**src/rtl/kmkz_rf_warb.sv**
```systemverilog
// kmkz_rf_warb: register-file write-port arbiter with post-reset zero-fill and long-latency hazard tracking
module kmkz_rf_warb #(
  parameter bit INIT_ZERO = 1'b1,
  parameter bit DBG_EN    = 1'b1
) (
  input  logic        clk_i,
  input  logic        rst_i,
  input  logic        wb_we_i,
  input  logic [4:0]  wb_rd_i,
  input  logic [31:0] wb_value_i,
  input  logic        lu_issue_i,
  input  logic [4:0]  lu_issue_rd_i,
  input  logic        lu_valid_i,
  input  logic [4:0]  lu_rd_i,
  input  logic [31:0] lu_value_i,
  output logic        lu_ready_o,
  input  logic        dbg_req_i,
  input  logic [4:0]  dbg_addr_i,
  input  logic [31:0] dbg_wdata_i,
  output logic        dbg_ack_o,
  input  logic        d_valid_i,
  input  logic [4:0]  d_rs1_i,
  input  logic [4:0]  d_rs2_i,
  input  logic [4:0]  d_rd_i,
  output logic        hazard_stall_o,
  output logic        rf_we_o,
  output logic [4:0]  rf_rd_o,
  output logic [31:0] rf_value_o,
  output logic        init_done_o
);
  typedef enum logic {INIT, RUN} state_t;
  localparam state_t RST_STATE = INIT_ZERO ? INIT : RUN;
  state_t      state_q, state_d;
  logic [4:0]  cnt_q, cnt_d;
  logic [31:0] pend_q, pend_d;
  logic        run, init, wb_g, lu_g, any_g;
  logic [4:0]  g_rd;
  logic [31:0] g_val;
  // Grant the shared write port (wb > lu > dbg) and drive handshakes, held quiet during reset
  always_comb begin
    run            = state_q == RUN && !rst_i;
    init           = state_q == INIT && !rst_i;
    wb_g           = run && wb_we_i;
    lu_ready_o     = run && !wb_we_i;
    lu_g           = lu_ready_o && lu_valid_i;
    dbg_ack_o      = DBG_EN && run && dbg_req_i && !wb_we_i && !lu_valid_i;
    any_g          = wb_g || lu_g || dbg_ack_o;
    g_rd           = wb_g ? wb_rd_i : lu_g ? lu_rd_i : dbg_ack_o ? dbg_addr_i : 5'd0;
    g_val          = wb_g ? wb_value_i : lu_g ? lu_value_i : dbg_ack_o ? dbg_wdata_i : 32'd0;
    rf_we_o        = init || (any_g && g_rd != 5'd0);
    rf_rd_o        = init ? cnt_q : run ? g_rd : 5'd0;
    rf_value_o     = run ? g_val : 32'd0;
    hazard_stall_o = !run || (d_valid_i && (pend_q[d_rs1_i] || pend_q[d_rs2_i] || pend_q[d_rd_i]));
    init_done_o    = state_q == RUN;
  end
  // Next state: zero-fill sweep, then pending-mask upkeep where issue beats completion
  always_comb begin
    state_d = state_q;
    cnt_d   = cnt_q;
    pend_d  = pend_q;
    if (state_q == INIT) begin
      cnt_d   = cnt_q + 5'd1;
      state_d = cnt_q == 5'd31 ? RUN : INIT;
    end
    if (lu_g) pend_d[lu_rd_i] = 1'b0;
    if (run && lu_issue_i) pend_d[lu_issue_rd_i] = 1'b1;
    pend_d[0] = 1'b0;
  end
  // State registers with asynchronous reset
  always_ff @(posedge clk_i or posedge rst_i) begin
    if (rst_i) begin
      state_q <= RST_STATE;
      cnt_q   <= 5'd1;
      pend_q  <= 32'd0;
    end else begin
      state_q <= state_d;
      cnt_q   <= cnt_d;
      pend_q  <= pend_d;
    end
  end
endmodule

```
**config.mk**
```make
export PLATFORM = ihp-sg13g2
export DESIGN_NAME = kmkz_rf_warb
export DESIGN_NICKNAME = d
export VERILOG_FILES = /design/src/rtl/kmkz_rf_warb.sv
export SDC_FILE = /design/constraint.sdc
export NUM_CORES = 1
export LEC_CHECK = 0
export BUFFER_PORTS_ARGS = -buffer_cell sg13g2_buf_2
export CAP_MARGIN = 20
export CELL_PAD_IN_SITES_DETAIL_PLACEMENT = 1
export CELL_PAD_IN_SITES_GLOBAL_PLACEMENT = 2
export CORE_MARGIN = 24
export CORE_UTILIZATION = 30
export DETAILED_ROUTE_END_ITERATION = 16
export PLACE_DENSITY_LB_ADDON = 0.1
export SYNTH_ARGS = -nofsm -noshare
export SYNTH_HDL_FRONTEND = slang
export SYNTH_SLANG_ARGS = --single-unit
```
**constraint.sdc**
```tcl
create_clock -name clk_i -period 1.55 [get_ports clk_i]
set_input_delay 0.0775 -clock clk_i [delete_from_list [all_inputs] [get_ports clk_i]]
set_output_delay 0.0775 -clock clk_i [all_outputs]
set_load 0.02 [all_outputs]
```
Yosys cells after proc, flatten, opt, wreduce, memory -nomap -nowiden. Index checks and enable logic that the tools add are counted.

Word-level logic and storage cells: 63. Input port bits: 138. Register bits: 37.

Equality and inequality tests: 1. Bitwise logic cells: 4. Magnitude comparators: 7. $add $sub $neg: 1. Reduce and logical (&&, ||, !) cells: 24. Muxes and demuxes: 23.

Operator list (number): $mux W32 (6); $and A32 B32 Y32 (1); $not A32 Y32 (1); $or A32 B32 Y32 (1); $lt A5 B6 Y1 const B (5); $mux W5 (5); $bmux W1 S5 (3); $logic_and A1 B1 Y1 (13); $demux W1 S5 (2); $ge A5 B1 Y1 const B (2); $mux W1 (7); $logic_or A1 B1 Y1 (6); $add A5 B1 Y5 const B (1); $eq A5 B5 Y1 const B (1); $reduce_bool A5 Y1 (1); $logic_not A1 Y1 (4); $not A1 Y1 (1).

Longest topological paths before layout. Gate-level depths: netlist of run 1.

Depth after elaboration: 11. Gate-level depth with buffers: 8. Mapped depth without buffers: 6.

Worst setup path after synthesis of run 1. No wires, ideal clock.

Kind: register to output. Start: reg state_q (netlist: init_done_o). End: out rf_we_o. Data arrival time: 1237 ps. Setup slack: 235 ps. Cell stages (with the launch flop): 9. Cells stage by stage: dfrbpq_1 buf_8 nor2b_2 and2_1 buf_8 a22oi_1 and4_1 and4_1 nand4_1.

Cells in the longest elaborated chain, start to end: 10.

Ends and longest elaborated chain: start: declaration (RTL line 33) `state_t state_q, state_d;`; start signal: assignment (RTL line 76) `state_q <= state_d;`; $logic_and A1 B1 Y1 (RTL line 41) `run = state_q == RUN && !rst_i;`; $logic_and A1 B1 Y1 (3 in series) (RTL line 46) `dbg_ack_o = DBG_EN && run && dbg_req_i && !wb_we_i && !lu_valid_i;`; $mux W5 (3 in series) (RTL line 48) `g_rd = wb_g ? wb_rd_i : lu_g ? lu_rd_i : dbg_ack_o ? dbg_addr_i : 5'd0;`; $reduce_bool A5 Y1 (RTL line 50) `rf_we_o = init || (any_g && g_rd != 5'd0);`; $logic_and A1 B1 Y1 (RTL line 50); $logic_or A1 B1 Y1 (*) (RTL line 50); end: declaration (RTL line 26) `output logic rf_we_o,`.

Mark *: on every way between the ends. The rest lies on a longest branch, timed or not.

Final worst setup path of run 1. Same ends and word-level chain as after synthesis.

==> results of run 1 <==
-- placed cells by master (no fill, tap or decap) --
cell type  instances
buf_2            187
nand2_1           88
o21ai_1           69
a22oi_1           39
dfrbpq_1          37
buf_1             37
mux4_1            17
inv_1             15
nand2b_1          15
nand3_1           14
nor3_1            10
mux2_1            10
nor2_1             9
buf_4              9
nand4_1            7
nand3b_1           6
nor2b_1            5
and2_1             4
nor4_1             4
xnor2_1            4
a221oi_1           2
and4_1             2
nand2b_2           1
nor2b_2            1
nor3_2             1
nand2_2            1
nor4_2             1
or2_1              1
and3_1             1
or3_1              1
or4_1              1
xor2_1             1
-- stage by stage --
step	util (%)	hold slack, ps	area [sq um]
after floorplan	-	213	5640
after CTS	40.9	142	7400
final	41.2	146	7460
after detailed placement	40.1	303	7250
after global routing	41.2	149	7460
after global placement	40.1	298	7250
-- registers in the layout, summed over array words and instances (netlist names) --
signal and count:
pend_q 31, cnt_q 5, init_done_o 1
-- Yosys cell counts --
cell      count  share of area [%]
buf_1        18                2.3
nor4_1        4               0.77
nor2b_2       1               0.23
nand2_1      88                 11
nand2b_2      1               0.26
mux2_1       10                3.2
nor3_2        1               0.29
and3_1        1               0.23
nand2b_1     15                2.4
mux4_1       17                 11
a22oi_1      39                7.5
nor2_1        9                1.2
nand3b_1      6                1.4
nor3_1       10                1.6
xor2_1        1               0.26
nand4_1       7                1.4
buf_2        13                2.1
buf_8         2               0.84
and4_1        2               0.51
or2_1         1               0.16
nand2_2       1               0.19
or4_1         1               0.26
a221oi_1      2               0.51
o21ai_1      69                 11
nor2b_1       5               0.80
dfrbpq_1     37                 32
and2_1        4               0.64
inv_1        12                1.2
or3_1         1               0.23
xnor2_1       4                1.0
nand3_1      14                2.3
nor4_2        1               0.39
-- routing by layer --
metal	global-route usage, %	part of all wire (%)	wire (um)	up-vias
Metal1	-	-	-	1889
Metal2	22.8	57	12500	1762
Metal3	12.5	41	9170	44
Metal4	0.277	1.8	393	0
Metal5	0	0	0	-
-- what timing repair did --
action | CTS | global route
setup endpoints to repair | 0 | 29
resized for setup | 0 | 8
setup buffers | 0 | 7
-- power by group through the flow --
| stage | Sequential (mW) | Combinational (mW) | Clock, mW |
|---|---|---|---|
| 3_5_place_dp | 1.45 | 0.580 | 0 |
| 2_1_floorplan | 1.42 | 0.329 | 0 |
| 5_1_grt | 1.44 | 0.637 | 0.483 |
| 4_1_cts | 1.43 | 0.581 | 0.449 |
| 3_3_place_gp | 1.44 | 0.568 | 0 |
| 6_report | 1.43 | 0.584 | 0.443 |
-- cell families after synthesis --
family	after synthesis	synth area share [%]
xor gates and xnor gates	5	1.29
DFF	37	32.1
and+or+nand+nor	173	26.4
AOI/OAI and AO/OA	110	19.1
muxes	27	14.7
buffers and inverters	45	6.40
-- path summary, 6_finish.rpt --
check	startpoint	slack, ps	to	cells after the start
setup / recovery	init_done_o	110	rf_we_o	7
hold / removal	lu_issue_rd_i[2]	150	pend_q[13]	3
setup reg to reg	init_done_o	250	pend_q[9]	8
hold reg to reg	cnt_q[0]	320	cnt_q[0]	1
max in group asynchronous	rst_i	910	pend_q[29]	4
min in group asynchronous	rst_i	340	pend_q[7]	3
-- final cells by class --
class                   count  area, sq um
clock buffers               9          131
clock inverters             3         16.3
fillers                  1360        10600
inverters                  12         65.3
multi-input cells         315         3470
flip-flops and latches     37         1810
repair buffers            224         1970
-- worst register-to-register path, stage by stage (launching register included) --
cell	delay, ps
dfrbpq_1	210
nand2b_2	90
nor3_2	150
buf_1	110
buf_1	120
nand3b_1	100
buf_1	170
o21ai_1	140
o21ai_1	60
==> impl_metrics.env, run 1 <==
export IMPL_status="finished clean"
export IMPL_intPower_mw=1.89
export IMPL_track_usage_pct=8.61
export IMPL_fin_ws_ps=112
export IMPL_crit_required_ps=1470
export IMPL_place_gp_congestion=0.585
export IMPL_worst_clock_skew_ps=7.75
export IMPL_ys_warn_count=1
export IMPL_power_frac_clock_pct=18.0
export IMPL_clkLatencyLatePin_ps=220
export IMPL_tightest_slew_ps=279
export IMPL_htree_levels=3
export IMPL_critPathKind="reg2out"
export IMPL_cts_num_sinks=37
export IMPL_cts_buffers=9
export IMPL_hp_class="in2reg"
export IMPL_avgSynthCellArea_sq_um=14.2
export IMPL_vias=3695
export IMPL_n_tap_cell=0
export IMPL_postSynthCellCount=397
export IMPL_drt_iter0_markers=168
export IMPL_initial_core_util_pct=31.2
export IMPL_die_height_um=185
export IMPL_fin_cells=600
export IMPL_cp_arrival_ps=1360
export IMPL_relSlewSlack_pct=88.9
export IMPL_rows=35
export IMPL_diodes=0
export IMPL_ys_ff_latch=37
export IMPL_cts_buffer_depth=2
export IMPL_die_x_um=185
export IMPL_postCtsHoldBufs=0
export IMPL_crit_fanout=5
export IMPL_clk_pin_slew_ps=40
export IMPL_drt_antenna_violating_nets=0
export IMPL_synthDistinctLibCells=32
export IMPL_slowest_delay_ps=200
export IMPL_io_pin_count=180
export IMPL_vias_per_cell=6.16
export IMPL_swShare_pct=23.2
export IMPL_p_leak_nw=645
export IMPL_grt_pass1_vias=3938
export IMPL_syn_to_final_growth_pct=32.2
export IMPL_hold_viol=0
export IMPL_core_sq_mm=0.0181
export IMPL_avgRoutedWirePerCell_um=36.8
export IMPL_setup_viol=0
export IMPL_synth_nets=535
export IMPL_drv_fanout=0
export IMPL_cp_slowest_cell="dfrbpq_1"
export IMPL_ys_seq_area_share_pct=32.1
export IMPL_slew_viol_final=0
export IMPL_p_comb_share_pct=23.7
export IMPL_p_per_area_mw_per_mm2=329
export IMPL_seq_power_share_pct=58.2
export IMPL_cts_root_buf="buf_4"
export IMPL_place_hpwl_mm=19.0
export IMPL_crit_buf_inv=1
export IMPL_cp_end_kind="primary output"
export IMPL_crit_family="simple AND/OR/NAND/NOR gates"
export IMPL_drc=0
export IMPL_timing_fmax_ghz=0.696
export IMPL_syn_area_sq_mm=0.00564
export IMPL_total_power_mw=2.46
export IMPL_die_area_sq_mm=0.0343
export IMPL_critical_path_most_common_cell="and4_1"
export IMPL_dr_pass1_iters=4
export IMPL_min_period_ps=1440
export IMPL_fin_nets=737
export IMPL_port_buffer_count=179
export IMPL_antenna_found_initial=0
export IMPL_grt_overflow=0
export IMPL_wirelength_mm=22.1
export IMPL_fin_tns_setup_ps=0
export IMPL_grt_pass1_wl_mm=31.5
export IMPL_rsz0062_at_grt="no"
export IMPL_cts_tree="done"
export IMPL_startpoint_type="flip-flop"
export IMPL_period_share_pct=92.8
export IMPL_vdd_drop_max_mv=2.18
export IMPL_maxCapViolations=0
export IMPL_p_sw_mw=0.571
export IMPL_grt_max_degree=9
export IMPL_dp_cells=581
export IMPL_crit_chain="nor2b_2 -> and2_1 -> a22oi_1 -> and4_1 -> and4_1 -> nand4_1 -> buf_2"
export IMPL_layout_drive_gt1_share_pct=33.5
export IMPL_place_ws_ps=237
(Power assumes the default switching activity.)
==> run 2, diff against run 1 <==
- ABC_AREA: unset -> 1
- CORE_UTILIZATION: 30 -> 28
==> impl_metrics.env, run 2 <==
export IMPL_period_share_pct=90.7
export IMPL_vias_per_cell=5.87
export IMPL_grtUsagemetal3_pct=12.8
export IMPL_synth_top_cell_by_area="dfrbpq_1"
export IMPL_track_usage_pct=8.70
export IMPL_crit_chain="inv_4 -> nor3_2 -> nand2_2 -> buf_1 -> buf_1 -> o21ai_1 -> buf_2"
export IMPL_metal2_length_mm=14.3
export IMPL_cp_arrival_ps=1330
export IMPL_drv_fanout=0
export IMPL_diodes=0
export IMPL_syn_to_final_growth_pct=33.0
export IMPL_ys_ff_latch=37
export IMPL_grt_util_metal2_pct=23.2
export IMPL_hold_viol=0
export IMPL_htree_levels=3
export IMPL_p_leak_nw=735
export IMPL_grt_overflow=0
export IMPL_worst_clock_skew_ps=3.25
export IMPL_use_metal4_pct=0
export IMPL_dr_pass1_iters=4
export IMPL_total_power_mw=2.74
export IMPL_min_period_ps=1410
export IMPL_die_x_um=194
export IMPL_critical_path_most_common_cell="buf_1"
export IMPL_core_sq_mm=0.0204
export IMPL_ys_warn_count=1
export IMPL_crit_required_ps=1470
export IMPL_tightest_slew_ps=325
export IMPL_crit_fanout=8
export IMPL_n_tap_cell=0
export IMPL_synth_nets=678
export IMPL_port_buffer_count=179
export IMPL_syn_area_sq_mm=0.00597
export IMPL_critPathKind="reg2out"
export IMPL_ys_seq_area_share_pct=30.4
export IMPL_slew_viol_final=0
export IMPL_synth_most_common_cell="nand2_1"
export IMPL_postSynthCellCount=540
export IMPL_rows=37
export IMPL_cts_root_buf="buf_8"
export IMPL_cts_buffers=9
export IMPL_die_area_sq_mm=0.0376
export IMPL_drt_antenna_violating_nets=0
export IMPL_final_common_cell="buf_2"
export IMPL_initial_core_util_pct=29.2
export IMPL_wl_metal3_mm=9.73
export IMPL_antenna_found_initial=0
export IMPL_clk_pin_slew_ps=30
export IMPL_cts_num_sinks=37
export IMPL_wirelength_mm=24.4
export IMPL_grt_pass1_wl_mm=35.3
export IMPL_layout_drive_gt1_share_pct=27.5
export IMPL_yosysTopAreaCellShare_pct=30.4
export IMPL_hp_class="in2reg"
export IMPL_final_cell_mix="185 x buf_2, 147 x nand2_1, 107 x nand3_1"
export IMPL_synth_top_cells_by_count="147 x nand2_1, 107 x nand3_1, 86 x o21ai_1"
export IMPL_drc=0
export IMPL_cts_tree="done"
export IMPL_setup_viol=0
export IMPL_relSlewSlack_pct=87.0
export IMPL_finish_utilization_pct=38.9
export IMPL_startpoint_type="flip-flop"
export IMPL_postCtsHoldBufs=0
export IMPL_n_fill_cell=1639
export IMPL_grt_pass1_vias=4530
export IMPL_vdd_drop_max_mv=2.62
export IMPL_design_area_sq_mm=0.00794
export IMPL_status="finished clean"
export IMPL_grt_max_degree=9
export IMPL_die_height_um=194
export IMPL_fin_ws_ps=144
export IMPL_fin_nets=887
export IMPL_p_per_area_mw_per_mm2=344
export IMPL_maxCapViolations=0
export IMPL_cp_slowest_cell="dfrbpq_1"
export IMPL_cp_end_kind="primary output"
export IMPL_rsz0062_at_grt="no"
export IMPL_vias=4403
export IMPL_place_hpwl_mm=21.4
export IMPL_yosys_top_cells_area="dfrbpq_1 30%, nand2_1 18%, nand3_1 16%, o21ai_1 13%, inv_1 5.9%"
export IMPL_largest_register_ffs=31
export IMPL_timing_fmax_ghz=0.711
export IMPL_route_metal4_wl_um=430
export IMPL_avgSynthCellArea_sq_um=11.1
export IMPL_clkLatencyLatePin_ps=170
export IMPL_slowest_delay_ps=270
export IMPL_drt_iter0_markers=240
export IMPL_placed_cell_area_sq_mm=0.00769
export IMPL_largest_register="pend_q"
export IMPL_synthDistinctLibCells=26
export IMPL_avgRoutedWirePerCell_um=32.6
export IMPL_io_pin_count=180
export IMPL_dp_cells=736
export IMPL_fin_tns_setup_ps=0
export IMPL_ys_flop_type="dfrbpq_1"
export IMPL_grt_most_used_layer="Metal2"
export IMPL_cts_buffer_depth=2
export IMPL_place_gp_congestion=0.618
export IMPL_holdWs_ps=184
export IMPL_fin_cells=750
export IMPL_place_ws_ps=241
==> run 2: cell types whose count changed in the layout (fill, tap and decap cells not counted), sizes merged, moves of 6 or more <==
cell	change
a21oi	+11
a22oi	-24
inv	+58
mux2	-10
mux4	-17
nand2	+62
nand2b	-11
nand3	+93
nand4	-6
nor3	-9
o21ai	+17
==> run 2: what timing repair did <==
item,4_1_cts,5_1_grt
setup buffers,0,2
setup endpoints to repair,0,10
resized for setup,0,5
==> run 2: metal layers <==
metal,part of all wire [%],up-vias
Metal5,0,-
Metal4,1.8,2
Metal3,40,64
Metal2,58,2081
Metal1,-,2256
==> run 2: cells by family after synthesis <==
kind of cell	share of synthesized area [%]
compound gates	18.9
buf+inv	10.3
xor+xnor	1.22
simple gates	39.2
flops	30.4
==> run 2: path summary, 6_finish.rpt <==
kind | cells after the start | start | slack (ps) | end
setup / recovery | 7 | init_done_o | 140 | rf_value_o[9]
hold / removal | 3 | lu_issue_rd_i[3] | 180 | pend_q[12]
setup reg to reg | 8 | init_done_o | 240 | pend_q[22]
hold reg to reg | 1 | cnt_q[2] | 290 | cnt_q[2]
max in group asynchronous | 4 | rst_i | 840 | pend_q[27]
min in group asynchronous | 2 | rst_i | 260 | pend_q[16]
==> run 2: critical path, delay by kind of cell (launching register included) <==
family                 cells  cell delay (ps)
buffers and inverters      4              550
AND/OR/NAND/NOR            2              220
AO/OA/AOI/OAI              1              120
flip-flops                 1              270
==> run 2: layout make-up <==
| type | count | area (sq um) | share of cell area (%) |
|---|---|---|---|
| timing repair buffer | 222 | 1960 | 24.7 |
| clock buffer | 9 | 212 | 2.67 |
| sequential | 37 | 1810 | 22.8 |
| clock inverter | 3 | 16.3 | 0.206 |
| inverter | 70 | 397 | 5.00 |
| multi-input combinational | 409 | 3540 | 44.6 |
==> run 2: where the power goes <==
part	internal [mW]	switching, mW
Combinational	0.250	0.353
Sequential	1.38	0.0508
Clock	0.432	0.267
Total	2.06	0.671
==> run 3, diff against run 2 <==
- BUFFER_PORTS_ARGS: -buffer_cell sg13g2_buf_2 -> -buffer_cell sg13g2_buf_4
- CORE_UTILIZATION: 28 -> 29
- CTS_BUF_LIST: unset -> sg13g2_buf_4 sg13g2_buf_8
- GPL_ROUTABILITY_DRIVEN: unset -> 0
==> impl_metrics.env, run 3 (synthesis gave the netlist of run 2 again) <==
export IMPL_cp_end_kind="primary output"
export IMPL_cts_buffers=9
export IMPL_largest_register="pend_q"
export IMPL_core_sq_mm=0.0200
export IMPL_grt_pass1_vias=4757
export IMPL_fin_nets=884
export IMPL_maxCapViolations=0
export IMPL_crit_required_ps=1470
export IMPL_vias=4265
export IMPL_die_x_um=191
export IMPL_layout_drive_gt1_share_pct=27.3
export IMPL_cts_tree="done"
export IMPL_grt_overflow=0
export IMPL_hold_viol=0
export IMPL_postCtsHoldBufs=0
export IMPL_final_common_cell="buf_4"
export IMPL_n_tap_cell=0
export IMPL_place_hpwl_mm=20.6
export IMPL_cp_arrival_ps=1300
export IMPL_worst_clock_skew_ps=3.72
export IMPL_drt_iter0_markers=162
export IMPL_rsz0062_at_grt="no"
export IMPL_min_period_ps=1380
export IMPL_die_height_um=191
export IMPL_startpoint_type="flip-flop"
export IMPL_cts_num_sinks=37
export IMPL_drt_antenna_violating_nets=0
export IMPL_grt_max_degree=9
export IMPL_drv_fanout=0
export IMPL_initial_core_util_pct=29.8
export IMPL_crit_fanout=8
export IMPL_n_fill_cell=1529
export IMPL_io_pin_count=180
export IMPL_die_area_sq_mm=0.0367
export IMPL_place_ws_ps=234
export IMPL_track_usage_pct=8.54
export IMPL_drc=0
export IMPL_dr_pass1_iters=4
export IMPL_htree_levels=3
export IMPL_status="finished clean"
export IMPL_p_per_area_mw_per_mm2=318
export IMPL_timing_fmax_ghz=0.727
export IMPL_clkLatencyLatePin_ps=170
export IMPL_setup_viol=0
export IMPL_final_cell_mix="179 x buf_4, 147 x nand2_1, 107 x nand3_1"
export IMPL_port_buffer_count=179
export IMPL_relSlewSlack_pct=87.8
export IMPL_cts_root_buf="buf_8"
export IMPL_period_share_pct=88.8
export IMPL_critPathKind="reg2out"
export IMPL_rows=37
export IMPL_fin_ws_ps=174
export IMPL_fin_tns_setup_ps=0
export IMPL_cts_buffer_depth=2
export IMPL_vias_per_cell=5.71
export IMPL_tightest_slew_ps=305
export IMPL_holdWs_ps=173
export IMPL_largest_register_ffs=31
export IMPL_vdd_drop_max_mv=6.01
export IMPL_antenna_found_initial=0
export IMPL_clk_pin_slew_ps=30
export IMPL_p_leak_nw=685
export IMPL_hp_class="in2reg"
export IMPL_grt_pass1_wl_mm=35.2
export IMPL_fin_cells=747
export IMPL_diodes=0
export IMPL_wirelength_mm=23.2
export IMPL_dp_cells=734
export IMPL_avgRoutedWirePerCell_um=31.1
export IMPL_slew_viol_final=0
export IMPL_syn_to_final_growth_pct=48.7
[run 3: changes by cell type in the layout (fill, tap and decap cells not counted)]
cell | previous run | this run
dfrbpq_2 | 0 | 1
buf_8 | 10 | 9
dfrbpq_1 | 37 | 36
buf_2 | 185 | 4
buf_4 | 0 | 179
[run 3: where the power goes]
| group | internal, mW | switching (mW) |
|---|---|---|
| registers | 1.38 | 0.0505 |
| logic | 0.352 | 0.348 |
| clock network | 0.431 | 0.258 |
| total | 2.17 | 0.656 |
[run 3: per-layer routing]
layer | routed length (um) | vias to the layer above | share of wire, % | track usage, %
Metal1 | - | 2251 | - | -
Metal3 | 10900 | 62 | 47 | 14.1
Metal5 | 0 | - | 0 | 0
Metal4 | 479 | 0 | 2.1 | 0
Metal2 | 11900 | 1952 | 51 | 20.8
[run 3: what timing repair did]
action	in CTS	in global routing
resized for setup	0	3
setup buffers	0	1
endpoints found under the hold margin	0	0
endpoints found under the setup margin	0	20
[run 3: path summary, 6_finish.rpt]
kind / start / to / slack [ps] / depth (start not counted)
min: lu_issue_rd_i[2] / pend_q[20] / 170 / 3
min in group asynchronous: rst_i / pend_q[6] / 240 / 2
max: init_done_o / rf_value_o[19] / 170 / 9
max reg2reg: init_done_o / pend_q[15] / 320 / 7
max in group asynchronous: rst_i / pend_q[31] / 850 / 4
min reg2reg: cnt_q[2] / cnt_q[2] / 280 / 1
[run 3: critical path, cell delays in order, from the launching register on]
cell and delay, ps:
dfrbpq_2 230, inv_4 50, nor3_2 130, nand2_2 150, inv_4 70, buf_1 100
buf_2 130, a22oi_1 80, o21ai_1 70, buf_4 140
[run 3: layout make-up]
type	count	area (sq um)	share of cell area (%)
repair buffers	219	2900	32.6
clock buffers	9	212	2.39
inverters	70	397	4.48
flip-flops and latches	37	1810	20.4
multi-input cells	409	3540	39.9
clock inverters	3	16.3	0.184
[run 3: through the flow]
stage	instance area [sq um]	utilization [%]	power, mW
6_report	8880	44.4	2.82
5_1_grt	8880	44.4	2.95
2_1_floorplan	5970	-	1.74
3_5_place_dp	8630	43.2	2.15
4_1_cts	8860	44.3	2.83
3_3_place_gp	8630	43.2	2.12
